## config.mk

```make
export PLATFORM = ihp-sg13g2
export DESIGN_NAME = id_ex_stage
export DESIGN_NICKNAME = d
export VERILOG_FILES = /design/src/rtl/core_pkg.sv /design/src/rtl/id_ex_stage_hazard_detect.sv /design/src/rtl/id_ex_stage.sv
export SDC_FILE = /design/constraint.sdc
export NUM_CORES = 1
export LEC_CHECK = 0
export BUFFER_PORTS_ARGS = -buffer_cell sg13g2_buf_4
export CORE_MARGIN = 20
export CORE_UTILIZATION = 44
export DETAILED_ROUTE_END_ITERATION = 7
export HOLD_SLACK_MARGIN = 0.02
export PLACE_DENSITY = 0.78
export RECOVER_POWER = 100
export SETUP_SLACK_MARGIN = 0.02
export SLEW_MARGIN = 25
export SYNTH_ARGS = -nofsm -noshare
export SYNTH_HDL_FRONTEND = slang
export SYNTH_HIERARCHICAL = 1
export SYNTH_SLANG_ARGS = --single-unit
export TNS_END_PERCENT = 20
```

## constraint.sdc

```tcl
create_clock -name clk -period 1.1 [get_ports clk]
set_input_delay 0.055 -clock clk [delete_from_list [all_inputs] [get_ports clk]]
set_output_delay 0.055 -clock clk [all_outputs]
set_load 0.05 [all_outputs]
```

## src/rtl/core_pkg.sv

```systemverilog
// rtl/core_pkg.sv - shared core types: decoded control bundle and its NOP value.
package core_pkg;

  typedef struct packed {
    logic       write_en_rf;
    logic       imm_src;
    logic [4:0] alu_op;
    logic       write_en_dmem;
    logic [2:0] load_type;
    logic [1:0] store_type;
    logic       fence_en;
    logic       alu_rd2_select;
    logic       branch_en;
    logic       jal_en;
    logic       jalr_en;
    logic       data_read;
    logic       auipc_en;
    logic       lui_en;
  } ctrl_t;

  localparam ctrl_t CTRL_NOP = '0;

  localparam int CTRL_W = $bits(ctrl_t);

endpackage

```

## src/rtl/id_ex_stage_hazard_detect.sv

```systemverilog
// rtl/id_ex_stage_hazard_detect.sv - load-use hazard detection and upstream stall request.
module hazard_detect #(
  parameter int REG_AW = 5
) (
  input  logic              ex_valid,
  input  logic              ex_data_read,
  input  logic [REG_AW-1:0] ex_rd_addr,
  input  logic              id_valid,
  input  logic              id_uses_rs1,
  input  logic              id_uses_rs2,
  input  logic [REG_AW-1:0] id_rs1_addr,
  input  logic [REG_AW-1:0] id_rs2_addr,
  input  logic              flush,
  input  logic              flush_pending,
  input  logic              ex_stall,
  output logic              load_use,
  output logic              stall
);

  logic ex_is_load;
  logic rs1_hit;
  logic rs2_hit;

  // A load to x0 never produces a value anyone can depend on.
  assign ex_is_load = ex_valid && ex_data_read && (ex_rd_addr != '0);
  assign rs1_hit    = id_uses_rs1 && (id_rs1_addr == ex_rd_addr);
  assign rs2_hit    = id_uses_rs2 && (id_rs2_addr == ex_rd_addr);
  assign load_use   = ex_is_load && id_valid && (rs1_hit || rs2_hit);

  // A flush (now or owed) kills the dependent instruction, so no need to hold it.
  assign stall = ex_stall || (load_use && !flush && !flush_pending);

endmodule

```

## src/rtl/id_ex_stage.sv

```systemverilog
// rtl/id_ex_stage.sv - ID/EX pipeline register with load-use bubble, flush and downstream stall.
// Optional ID_EX_PERF_CNT_EN adds load-use stall and flush bubble counters.
module id_ex_stage
  import core_pkg::*;
#(
  parameter int XLEN   = 32,
  parameter int REG_AW = 5
) (
  input  logic              clk,
  input  logic              rst_n,
  input  logic              id_valid_i,
  input  ctrl_t             id_ctrl_i,
  input  logic [XLEN-1:0]   id_pc_i,
  input  logic [XLEN-1:0]   id_rs1_data_i,
  input  logic [XLEN-1:0]   id_rs2_data_i,
  input  logic [XLEN-1:0]   id_imm_i,
  input  logic [REG_AW-1:0] id_rs1_addr_i,
  input  logic [REG_AW-1:0] id_rs2_addr_i,
  input  logic [REG_AW-1:0] id_rd_addr_i,
  input  logic              id_uses_rs1_i,
  input  logic              id_uses_rs2_i,
  input  logic              flush_i,
  input  logic              ex_stall_i,
  output logic              ex_valid_o,
  output ctrl_t             ex_ctrl_o,
  output logic [XLEN-1:0]   ex_pc_o,
  output logic [XLEN-1:0]   ex_rs1_data_o,
  output logic [XLEN-1:0]   ex_rs2_data_o,
  output logic [XLEN-1:0]   ex_imm_o,
  output logic [REG_AW-1:0] ex_rs1_addr_o,
  output logic [REG_AW-1:0] ex_rs2_addr_o,
  output logic [REG_AW-1:0] ex_rd_addr_o,
  output logic              stall_o
`ifdef ID_EX_PERF_CNT_EN
  ,
  output logic [31:0]       stall_cnt_o,
  output logic [31:0]       flush_cnt_o
`endif
);

  logic load_use;
  logic flush_pending;
  logic do_flush;
  logic do_bubble;
  logic do_capture;

  hazard_detect #(
    .REG_AW (REG_AW)
  ) u_hazard_detect (
    .ex_valid      (ex_valid_o),
    .ex_data_read  (ex_ctrl_o.data_read),
    .ex_rd_addr    (ex_rd_addr_o),
    .id_valid      (id_valid_i),
    .id_uses_rs1   (id_uses_rs1_i),
    .id_uses_rs2   (id_uses_rs2_i),
    .id_rs1_addr   (id_rs1_addr_i),
    .id_rs2_addr   (id_rs2_addr_i),
    .flush         (flush_i),
    .flush_pending (flush_pending),
    .ex_stall      (ex_stall_i),
    .load_use      (load_use),
    .stall         (stall_o)
  );

  // Priority: downstream stall, then flush, then load-use, then normal capture.
  assign do_flush   = !ex_stall_i && (flush_i || flush_pending);
  assign do_bubble  = !ex_stall_i && !do_flush && load_use;
  assign do_capture = !ex_stall_i && !do_flush && !load_use;

  always_ff @(posedge clk or negedge rst_n) begin
    if (!rst_n) begin
      flush_pending <= 1'b0;
    end else if (ex_stall_i) begin
      if (flush_i) begin
        flush_pending <= 1'b1;
      end
    end else begin
      flush_pending <= 1'b0;
    end
  end

  always_ff @(posedge clk or negedge rst_n) begin
    if (!rst_n) begin
      ex_valid_o    <= 1'b0;
      ex_ctrl_o     <= CTRL_NOP;
      ex_pc_o       <= '0;
      ex_rs1_data_o <= '0;
      ex_rs2_data_o <= '0;
      ex_imm_o      <= '0;
      ex_rs1_addr_o <= '0;
      ex_rs2_addr_o <= '0;
      ex_rd_addr_o  <= '0;
    end else if (do_capture) begin
      ex_valid_o    <= id_valid_i;
      ex_ctrl_o     <= id_valid_i ? id_ctrl_i : CTRL_NOP;
      ex_pc_o       <= id_pc_i;
      ex_rs1_data_o <= id_rs1_data_i;
      ex_rs2_data_o <= id_rs2_data_i;
      ex_imm_o      <= id_imm_i;
      ex_rs1_addr_o <= id_rs1_addr_i;
      ex_rs2_addr_o <= id_rs2_addr_i;
      ex_rd_addr_o  <= id_rd_addr_i;
    end else if (do_flush || do_bubble) begin
      // Bubbles also clear the datapath so waveforms stay deterministic.
      ex_valid_o    <= 1'b0;
      ex_ctrl_o     <= CTRL_NOP;
      ex_pc_o       <= '0;
      ex_rs1_data_o <= '0;
      ex_rs2_data_o <= '0;
      ex_imm_o      <= '0;
      ex_rs1_addr_o <= '0;
      ex_rs2_addr_o <= '0;
      ex_rd_addr_o  <= '0;
    end
  end

`ifdef ID_EX_PERF_CNT_EN
  always_ff @(posedge clk or negedge rst_n) begin
    if (!rst_n) begin
      stall_cnt_o <= '0;
      flush_cnt_o <= '0;
    end else begin
      if (do_bubble) begin
        stall_cnt_o <= stall_cnt_o + 32'd1;
      end
      if (do_flush) begin
        flush_cnt_o <= flush_cnt_o + 32'd1;
      end
    end
  end
`endif

endmodule

```

# --- After elaboration in Yosys (flattened, before gate mapping) ---
# Index checks and enable logic that the tools add are counted.
# W data, S select, Z words.
word_totals:
  wordCells: 65
  ff_bits: 166
  output_inout_bits: 166
  inputBits: 171
op_classes:
  n_mux: 16
  eq_ne: 3
  n_reduce_logical: 23
op_table:
  columns: ["operator", "count"]
  rows:
  - ["$mux W32", 5]
  - ["$mux W21", 3]
  - ["$mux W5", 4]
  - ["$logic_and A1 B1 Y1", 12]
  - ["$eq A5 B5 Y1", 2]
  - ["$logic_not A1 Y1", 5]
  - ["$reduce_bool A5 Y1", 1]
  - ["$logic_or A1 B1 Y1", 4]
  - ["$mux W1", 4]
  - ["$ne A2 B2 Y1 const B", 1]
  - ["$reduce_bool A2 Y1", 1]

# --- Depth between registers and ports, before layout ---
# Gate-level depths: netlist of the first run.
logic_depth:
  ltp_word: 8
  depth_mapped: 9

# --- Cells and area by module ---
# Netlist of the first run, hierarchy kept.
by_module_without_submodules:
  columns: ["module", "cells_each", "seq_area_each_um2", "area_each_um2", "instances"]
  rows:
  - ["id_ex_stage", 704, 8132.1, 12401.4, 1]
  - ["hazard_detect", 24, 0.0, 290.3, 1]

# --- Worst setup path before layout of the first run ---
# OpenSTA, ideal clock, no wires.
synth_path:
  path_type: "flip-flop to flip-flop"
  from: "reg ex_rd_addr_o[1]"
  to: "reg ex_ctrl_o[14] (netlist name)"
  t_arrival_ns: 1.221
  setup_time_ns: 0.127
  t_required_ns: 0.973
  setup_slack_ns: -0.248
  stages_incl_launch_ff: 10
  cell_sequence: "dfrbpq_1 > xor2_1 > nor4_2 > a22oi_1 > nor2b_1 > or4_1 > buf_4 > buf_16 > buf_8 > o21ai_1"
synth_between:
  elab_chain_cells: 7
  elab_cells_between_ends: 15
synth_lines:
  columns: ["item", "line", "rtl"]
  rows:
  - ["start, declared", "id_ex_stage.sv:32", "output logic [REG_AW-1:0] ex_rd_addr_o,"]
  - ["start signal, assigned", "id_ex_stage.sv:102", "ex_rd_addr_o <= id_rd_addr_i;"]
  - ["$eq A5 B5 Y1, or another cell as far along", "id_ex_stage_hazard_detect.sv:26", "assign rs1_hit = id_uses_rs1 && (id_rs1_addr == ex_rd_addr);"]
  - ["$logic_and A1 B1 Y1 (on tied branches)", "id_ex_stage_hazard_detect.sv:26, id_ex_stage_hazard_detect.sv:25, id_ex_stage_hazard_detect.sv:27", null]
  - ["$logic_or A1 B1 Y1 or $logic_and A1 B1 Y1 (tied branches)", "id_ex_stage_hazard_detect.sv:28", "assign load_use = ex_is_load && id_valid && (rs1_hit || rs2_hit);"]
  - ["$logic_and A1 B1 Y1 (*)", "id_ex_stage_hazard_detect.sv:28", null]
  - ["net load_use", "id_ex_stage.sv:41", "logic load_use;"]
  - ["$logic_not A1 Y1 or $logic_and A1 B1 Y1 (tied branches)", "id_ex_stage.sv:68, id_ex_stage.sv:67", null]
  - ["$logic_and A1 B1 Y1 or $logic_or A1 B1 Y1 (tied branches)", "id_ex_stage.sv:68, id_ex_stage.sv:103", null]
  - ["$mux W21 or $reduce_bool A2 Y1 (tied branches)", null, null]
  - ["end signal, assigned", "id_ex_stage.sv:95", "ex_ctrl_o <= id_valid_i ? id_ctrl_i : CTRL_NOP;"]
  - ["end, declared", "id_ex_stage.sv:25", "output ctrl_t ex_ctrl_o,"]
# The timed path passes the listed nets; every way through them passes the cells marked *.
# A chain may end at the register's enable or synchronous reset.

# --- Worst setup path after layout of the first run ---
layout_path:
  from: "reg ex_rd_addr_o[2]"
  to: "reg ex_imm_o[8]"
layout_between:
  elab_chain_cells: 7
  elab_cells_between_ends: 15
layout_lines:
  columns: ["item", "line", "rtl"]
  rows:
  - ["$eq A5 B5 Y1, or another cell as far along", "id_ex_stage_hazard_detect.sv:26", null]
  - ["$logic_and A1 B1 Y1 (on tied branches)", "id_ex_stage_hazard_detect.sv:26, id_ex_stage_hazard_detect.sv:25, id_ex_stage_hazard_detect.sv:27", null]
  - ["$logic_or A1 B1 Y1 or $logic_and A1 B1 Y1 (tied branches)", "id_ex_stage_hazard_detect.sv:28", null]
  - ["$logic_and A1 B1 Y1 (*)", "id_ex_stage_hazard_detect.sv:28", null]
  - ["net load_use", "id_ex_stage.sv:41", null]
  - ["$logic_not A1 Y1 or $logic_and A1 B1 Y1 (tied branches)", "id_ex_stage.sv:68, id_ex_stage.sv:67", null]
  - ["$logic_and A1 B1 Y1 or $logic_or A1 B1 Y1 (tied branches)", "id_ex_stage.sv:68, id_ex_stage.sv:103", null]
  - ["$mux W32 or $reduce_bool A2 Y1 (tied branches)", null, null]
  - ["end signal, assigned", "id_ex_stage.sv:99", "ex_imm_o <= id_imm_i;"]
  - ["end, declared", "id_ex_stage.sv:29", "output logic [XLEN-1:0] ex_imm_o,"]
# Marked as above.

==> flow_metrics.tcl, run 1 <==
set metrics [dict create \
    status "complete, but fails checks" \
    worst_hold_path.endpoint "ex_ctrl_o[15]" \
    p_sw_mw 3.69 \
    finalWeightedCongestion 0.654 \
    final_nets 1542 \
    finClkSkew_ns 0.00774 \
    synth_seq_area_share 0.641 \
    drive_gt1_frac 0.200 \
    synth_top_cell_by_area "dfrbpq_1" \
    core_um2 28200 \
    timing.final.ws_setup_ns -0.308 \
    drv_slew 0 \
    htreeDepth 5 \
    post_synth.cell_area_avg_um2 17.4 \
    rsz0062_at_grt "yes" \
    drt-total-wl_mm 44.8 \
    critPathBufInv 5 \
    cp_max_fo 8 \
    die_y_um 210 \
    r2r_end "ex_imm_o[8]" \
    numCtsBuffers 49 \
    swShare 0.208 \
    grtUsagemetal2 0.344 \
    dieArea_um2 44000 \
    relSlewSlack 0.891 \
    cap_violations 0 \
    vias_per_cell 5.67 \
    combPwrFrac 0.139 \
    synth_seq_cells 166 \
    synthTopCellsByArea "dfrbpq_1, o21ai_1, nand2_1, inv_1, buf_8" \
    grt_first_pass_wirelength_mm 65.2 \
    tns_ns -35.68 \
    leakagePower_nw 668 \
    start_util 0.450 \
    portBuffers 336 \
    synth_ff_type "dfrbpq_1" \
    grt_pass1_vias 7874 \
    cellPowerDensity_nw_per_um2 819 \
    drv_fanout 1 \
    grt_use_metal4 0.0124 \
    finalCriticalPeriod_ns 1.41 \
    whs_path_depth 5 \
    ant_nets 0 \
    min_path_type "primary input to register" \
    cp_common_cell "buf_16" \
    setup.worst_path.start_class "register" \
    end_kind "register" \
    syn_inst 728 \
    tightest_slew_ns 0.274 \
    power_frac_seq 0.499 \
    grt_start_max_net_pins 17 \
    n_tap_cell 0 \
    diodes 0 \
    critPathRequiredTime_ns 1.32 \
    synth.top_cell.area_share 0.641 \
    hpwl_mm 28.1 \
    syn_area_um2 12700 \
    drc 0 \
    rows 44 \
    io_pins 337 \
    grt_util_all_layers 0.134 \
    slowest_delay_ns 0.21 \
    cp_top_family "buffers and inverters" \
    dp_cells 1143 \
    dr_total_vias 7798 \
    cts_root_buf "buf_8" \
    grt_use_metal3 0.197 \
    regToRegStartpoint "ex_rd_addr_o[2]" \
    drt_iter0_markers 588 \
    intPower_mw 14.0 \
    path_clk_slew_ns 0.03 \
    peakVddDrop_mv 9.87 \
    pre_cts_slack_ns -0.224 \
    worstHoldStart "id_valid_i" \
    cp-startpoint "ex_rd_addr_o[2]" \
    syn2layout_area_growth_pct 70.4 \
    fin_total_pwr_mw 17.7 \
    ys_types 20 \
    overflow 0 \
    timing.fmax_mhz 710 \
    setup-violations-final 166 \
    violations "fanout limit, setup timing" \
    antenna_found_initial 0 \
    fill_cells 992 \
    cp_data_arrival_time_ns 1.63 \
    reg2reg_slack_ns -0.31 \
    critPathKind "register to register" \
    path_cells "buf_2 -> nor4_2 -> a21oi_2 -> nor2b_1 -> or4_1 -> buf_8 -> buf_4 -> buf_16 -> buf_16 -> o21ai_1" \
    die_w_um 210 \
    hold_ws_ns 0.119 \
    r2r_cells 10 \
    top_usage_layer "Metal2" \
    synth_warnings 4 \
    clock_path_buffers 3 \
    finalCritPeriodShare 1.28 \
    fin_cells 1375 \
    hold_viol 0 \
    cts_sinks 166 \
    syn_nets 899 \
    power.share.clock 0.362 \
    routedWlPerCell_um 32.6 \
    cts_tree "done" \
    insertion_delay_ns 0.37 \
    cp_slowest_cell "or4_1" \
    drtPass1Iterations 5 \
]
## cell usage in the layout, fill, tap and decap left out
| cell type | instances |
|---|---|
| buf_1 | 246 |
| nand2_1 | 187 |
| buf_4 | 187 |
| dlygate4sd3_1 | 169 |
| o21ai_1 | 167 |
| dfrbpq_1 | 161 |
| inv_1 | 153 |
| buf_8 | 44 |
| buf_16 | 24 |
| buf_2 | 11 |
| xor2_1 | 8 |
| dfrbpq_2 | 5 |
| nor4_2 | 3 |
| xnor2_1 | 2 |
| and2_1 | 2 |
| or4_1 | 1 |
| a22oi_1 | 1 |
| nand3_1 | 1 |
| a21oi_2 | 1 |
| nor2b_1 | 1 |
| nor2_1 | 1 |
## stage by stage
stage	util	cell area [um2]
floorplan	-	12700
global placement	0.645	18200
detailed placement	0.645	18200
CTS	0.810	22800
global route	0.767	21600
finish	0.767	21600
## cells by family (layout without fill, tap and decap cells)
family | count (synthesis) | in the layout | share of synthesized area
buffers and inverters | 187 | 834 | 0.111
AOI/OAI and AO/OA | 169 | 169 | 0.121
DFF | 166 | 166 | 0.641
and+or+nand+nor | 196 | 196 | 0.116
xor gates and xnor gates | 10 | 10 | 0.0114
## what timing repair did
| item | in CTS | in global routing |
|---|---|---|
| hold buffers | 169 | 0 |
| setup buffers | 5 | 3 |
| resized for setup | 25 | 3 |
| endpoints found under the hold margin | 169 | 0 |
| pin swaps | 13 | 10 |
| setup endpoints to repair | 166 | 166 |
## synthesized netlist by cell type, types with 2 or more instances
| master | count |
|---|---|
| nand2_1 | 187 |
| o21ai_1 | 167 |
| dfrbpq_1 | 166 |
| inv_1 | 147 |
| buf_1 | 18 |
| buf_8 | 16 |
| xor2_1 | 8 |
| buf_2 | 3 |
| and2_1 | 2 |
| buf_4 | 2 |
| nor4_2 | 2 |
| xnor2_1 | 2 |
## power by group through the flow
stage                     logic (mW)  clock network (mW)  registers [mW]
final                           2.46                6.42            8.84
after CTS                       2.64                6.35            8.84
after detailed placement        2.17                   0            8.89
after global routing            2.58                6.72            8.86
after floorplan                0.398                   0            9.52
after global placement          2.15                   0            8.89
## layer usage
metal   vias up  wire length [um]
Metal1     3669                 -
Metal2     3735             22600
Metal3      390             19200
Metal4        4              3060
Metal5        -                12
## worst max path at each step
| stage | end | slack, ns | cells after the start |
|---|---|---|---|
| finish | ex_imm_o[8] | -0.31 | 10 |
| global route | ex_imm_o[8] | -0.40 | 10 |
| CTS | stall_o | -0.24 | 6 |
| detailed placement | ex_rs1_data_o[29] | -0.22 | 8 |
| global placement | ex_pc_o[13] | -0.12 | 9 |
| floorplan | ex_ctrl_o[14] | -0.12 | 9 |
## flip-flops by register name, summed over array words and instances (netlist names), 5 cells and up
signal,cells
ex_ctrl_o,21
ex_imm_o,32
ex_pc_o,32
ex_rd_addr_o,5
ex_rs1_addr_o,5
ex_rs1_data_o,32
ex_rs2_addr_o,5
ex_rs2_data_o,32
## area by class of cell
| cell class | count | area, um2 | share of cell area |
|---|---|---|---|
| multi-input combinational | 375 | 3170 | 0.146 |
| sequential | 166 | 8140 | 0.376 |
| timing repair buffer | 632 | 7980 | 0.369 |
| inverter | 147 | 800 | 0.0370 |
| clock buffer | 49 | 1500 | 0.0696 |
| clock inverter | 6 | 32.7 | 0.00151 |
## tightest hold or removal path: stages
cell and delay, ns:
buf_4 0.06, buf_1 0.09, buf_1 0.14, nand2_1 0.06, o21ai_1 0.05
Note: power is estimated with default switching activity, not from simulation.
==> run 2, diff against run 1 <==
--- a/config.mk
+++ b/config.mk
@@ -9,6 +9,7 @@
 export CORE_MARGIN = 20
 export CORE_UTILIZATION = 44
 export DETAILED_ROUTE_END_ITERATION = 7
+export GPL_TIMING_DRIVEN = 0
 export HOLD_SLACK_MARGIN = 0.02
 export PLACE_DENSITY = 0.78
 export RECOVER_POWER = 100
==> run 2 against run 1 <==
- the run still ends with fanout limit, setup timing unresolved
- clock skew is 0.0061 ns higher
- wire length is 5.5% higher
- final area is 3.7% higher
- count of clock-buffer cells in the layout is 1 higher
- worst hold slack worse by 0.085 ns
==> flow_metrics.tcl, run 2 (synthesis results as in run 1) <==
set metrics [dict create \
    cts_sinks 166 \
    antenna_found_initial 0 \
    cellPowerDensity_nw_per_um2 799 \
    metal3_length_mm 19.8 \
    drv_fanout 1 \
    timing.fmax_mhz 674 \
    final_common_cell "buf_1" \
    portBuffers 336 \
    status "complete, but fails checks" \
    dieArea_um2 44000 \
    die_w_um 210 \
    cp_data_arrival_time_ns 1.72 \
    diodes 0 \
    metal4_length_mm 2.71 \
    dr_total_vias 7856 \
    relSlewSlack 0.891 \
    rows 44 \
    cp_max_fo 8 \
    fin_total_pwr_mw 17.9 \
    start_util 0.450 \
    min_path_type "primary input to register" \
    mostFrequentLayoutCells "buf_1, nand2_1, dlygate4sd3_1, buf_4, o21ai_1" \
    rsz0062_at_grt "yes" \
    path_clk_slew_ns 0.03 \
    n_tap_cell 0 \
    core_um2 28200 \
    vias_per_cell 5.66 \
    final_nets 1554 \
    grt_pass1_vias 7951 \
    cts_tree "done" \
    grt_util_all_layers 0.139 \
    setup-violations-final 166 \
    critPathRequiredTime_ns 1.34 \
    cap_violations 0 \
    syn2layout_area_growth_pct 76.7 \
    regArea_um2 8140 \
    insertion_delay_ns 0.38 \
    multi_input_area_um2 3170 \
    grt_first_pass_wirelength_mm 67.6 \
    htreeDepth 5 \
    drv_slew 0 \
    hold_viol 0 \
    leakagePower_nw 633 \
    setup.worst_path.start_class "register" \
    tns_ns -50.29 \
    cts_root_buf "buf_8" \
    clock_path_buffers 3 \
    ant_nets 0 \
    drive_gt1_frac 0.203 \
    finalCritPeriodShare 1.35 \
    numCtsBuffers 49 \
    pre_cts_slack_ns -0.810 \
    grt_start_max_net_pins 17 \
    finClkSkew_ns 0.0138 \
    drtPass1Iterations 4 \
    routedWlPerCell_um 34.1 \
    end_kind "register" \
    die_y_um 210 \
    drt_iter0_markers 523 \
    wl_metal2_mm 24.7 \
    finalCriticalPeriod_ns 1.48 \
    violations "fanout limit, setup timing" \
    hpwl_mm 29.3 \
    drt-total-wl_mm 47.3 \
    overflow 0 \
    finalWeightedCongestion 0.639 \
    reg2reg_slack_ns -0.38 \
    fill_cells 967 \
    critPathKind "register to register" \
    peakVddDrop_mv 12.4 \
    timing.final.ws_setup_ns -0.384 \
    drc 0 \
    tightest_slew_ns 0.274 \
    io_pins 337 \
]
run 2: changes by cell type in the layout (fill, tap and decap cells not counted), sizes merged:
| cell | previous run | this run |
|---|---|---|
| dlygate4sd3 | 169 | 172 |
| buf | 512 | 522 |
run 2: path summary, 6_finish.rpt:
kind | from | endpoint | cells after the start
max in group asynchronous | rst_n | ex_rs2_data_o[20] | 4
max reg2reg | ex_rd_addr_o[4] | ex_imm_o[22] | 12
min reg2reg | ex_rs2_data_o[12] | ex_rs2_data_o[12] | 2
max | ex_rd_addr_o[4] | ex_imm_o[22] | 12
min in group asynchronous | rst_n | ex_rs2_data_o[28] | 2
min | ex_stall_i | ex_pc_o[21] | 5
run 2: power breakdown:
| part | switching, mW | internal (mW) |
|---|---|---|
| Sequential | 0.156 | 8.67 |
| Combinational | 1.48 | 1.15 |
| Clock | 2.12 | 4.34 |
| Total | 3.76 | 14.2 |
run 2: critical path, stage by stage (launching register included):
cell and delay (ns):
dfrbpq_2 0.21, xor2_1 0.14, nor4_2 0.07, a22oi_1 0.12
nor2b_1 0.05, or4_1 0.18, buf_8 0.10, buf_16 0.07
buf_16 0.09, buf_8 0.08, buf_16 0.07, buf_16 0.07
o21ai_1 0.10
run 2: final cells by class:
class,instances,share of cell area
clock buffer,50,0.0674
timing repair buffer,604,0.352
sequential,166,0.363
clock inverter,6,0.00146
inverter,147,0.0357
buffer,40,0.0392
multi-input combinational,375,0.141
run 2: through the flow:
step | cells | area, um2 | hold WS, ns | utilization
6_report | 1388 | 22400 | 0.0343 | 0.796
3_3_place_gp | 1064 | 17600 | 0.228 | 0.624
2_1_floorplan | 728 | 12700 | 0.152 | -
3_5_place_dp | 1132 | 18100 | 0.229 | 0.641
5_1_grt | 1388 | 22400 | 0.0286 | 0.796
4_1_cts | 1380 | 23200 | 0.0249 | 0.824
run 2: routing by layer:
metal / GRT usage / up-vias / share of wire
Metal5: 0 / - / 0.000085
Metal4: 0.00904 / 2 / 0.057
Metal3: 0.204 / 351 / 0.42
Metal2: 0.363 / 3804 / 0.52
Metal1: - / 3699 / -
run 2: timing repair:
item                       CTS  global route
hold buffers               172             0
setup endpoints to repair  166           166
pin swaps                   26            21
setup buffers               20            10
resized for setup           77            18
hold endpoints to repair   166             0
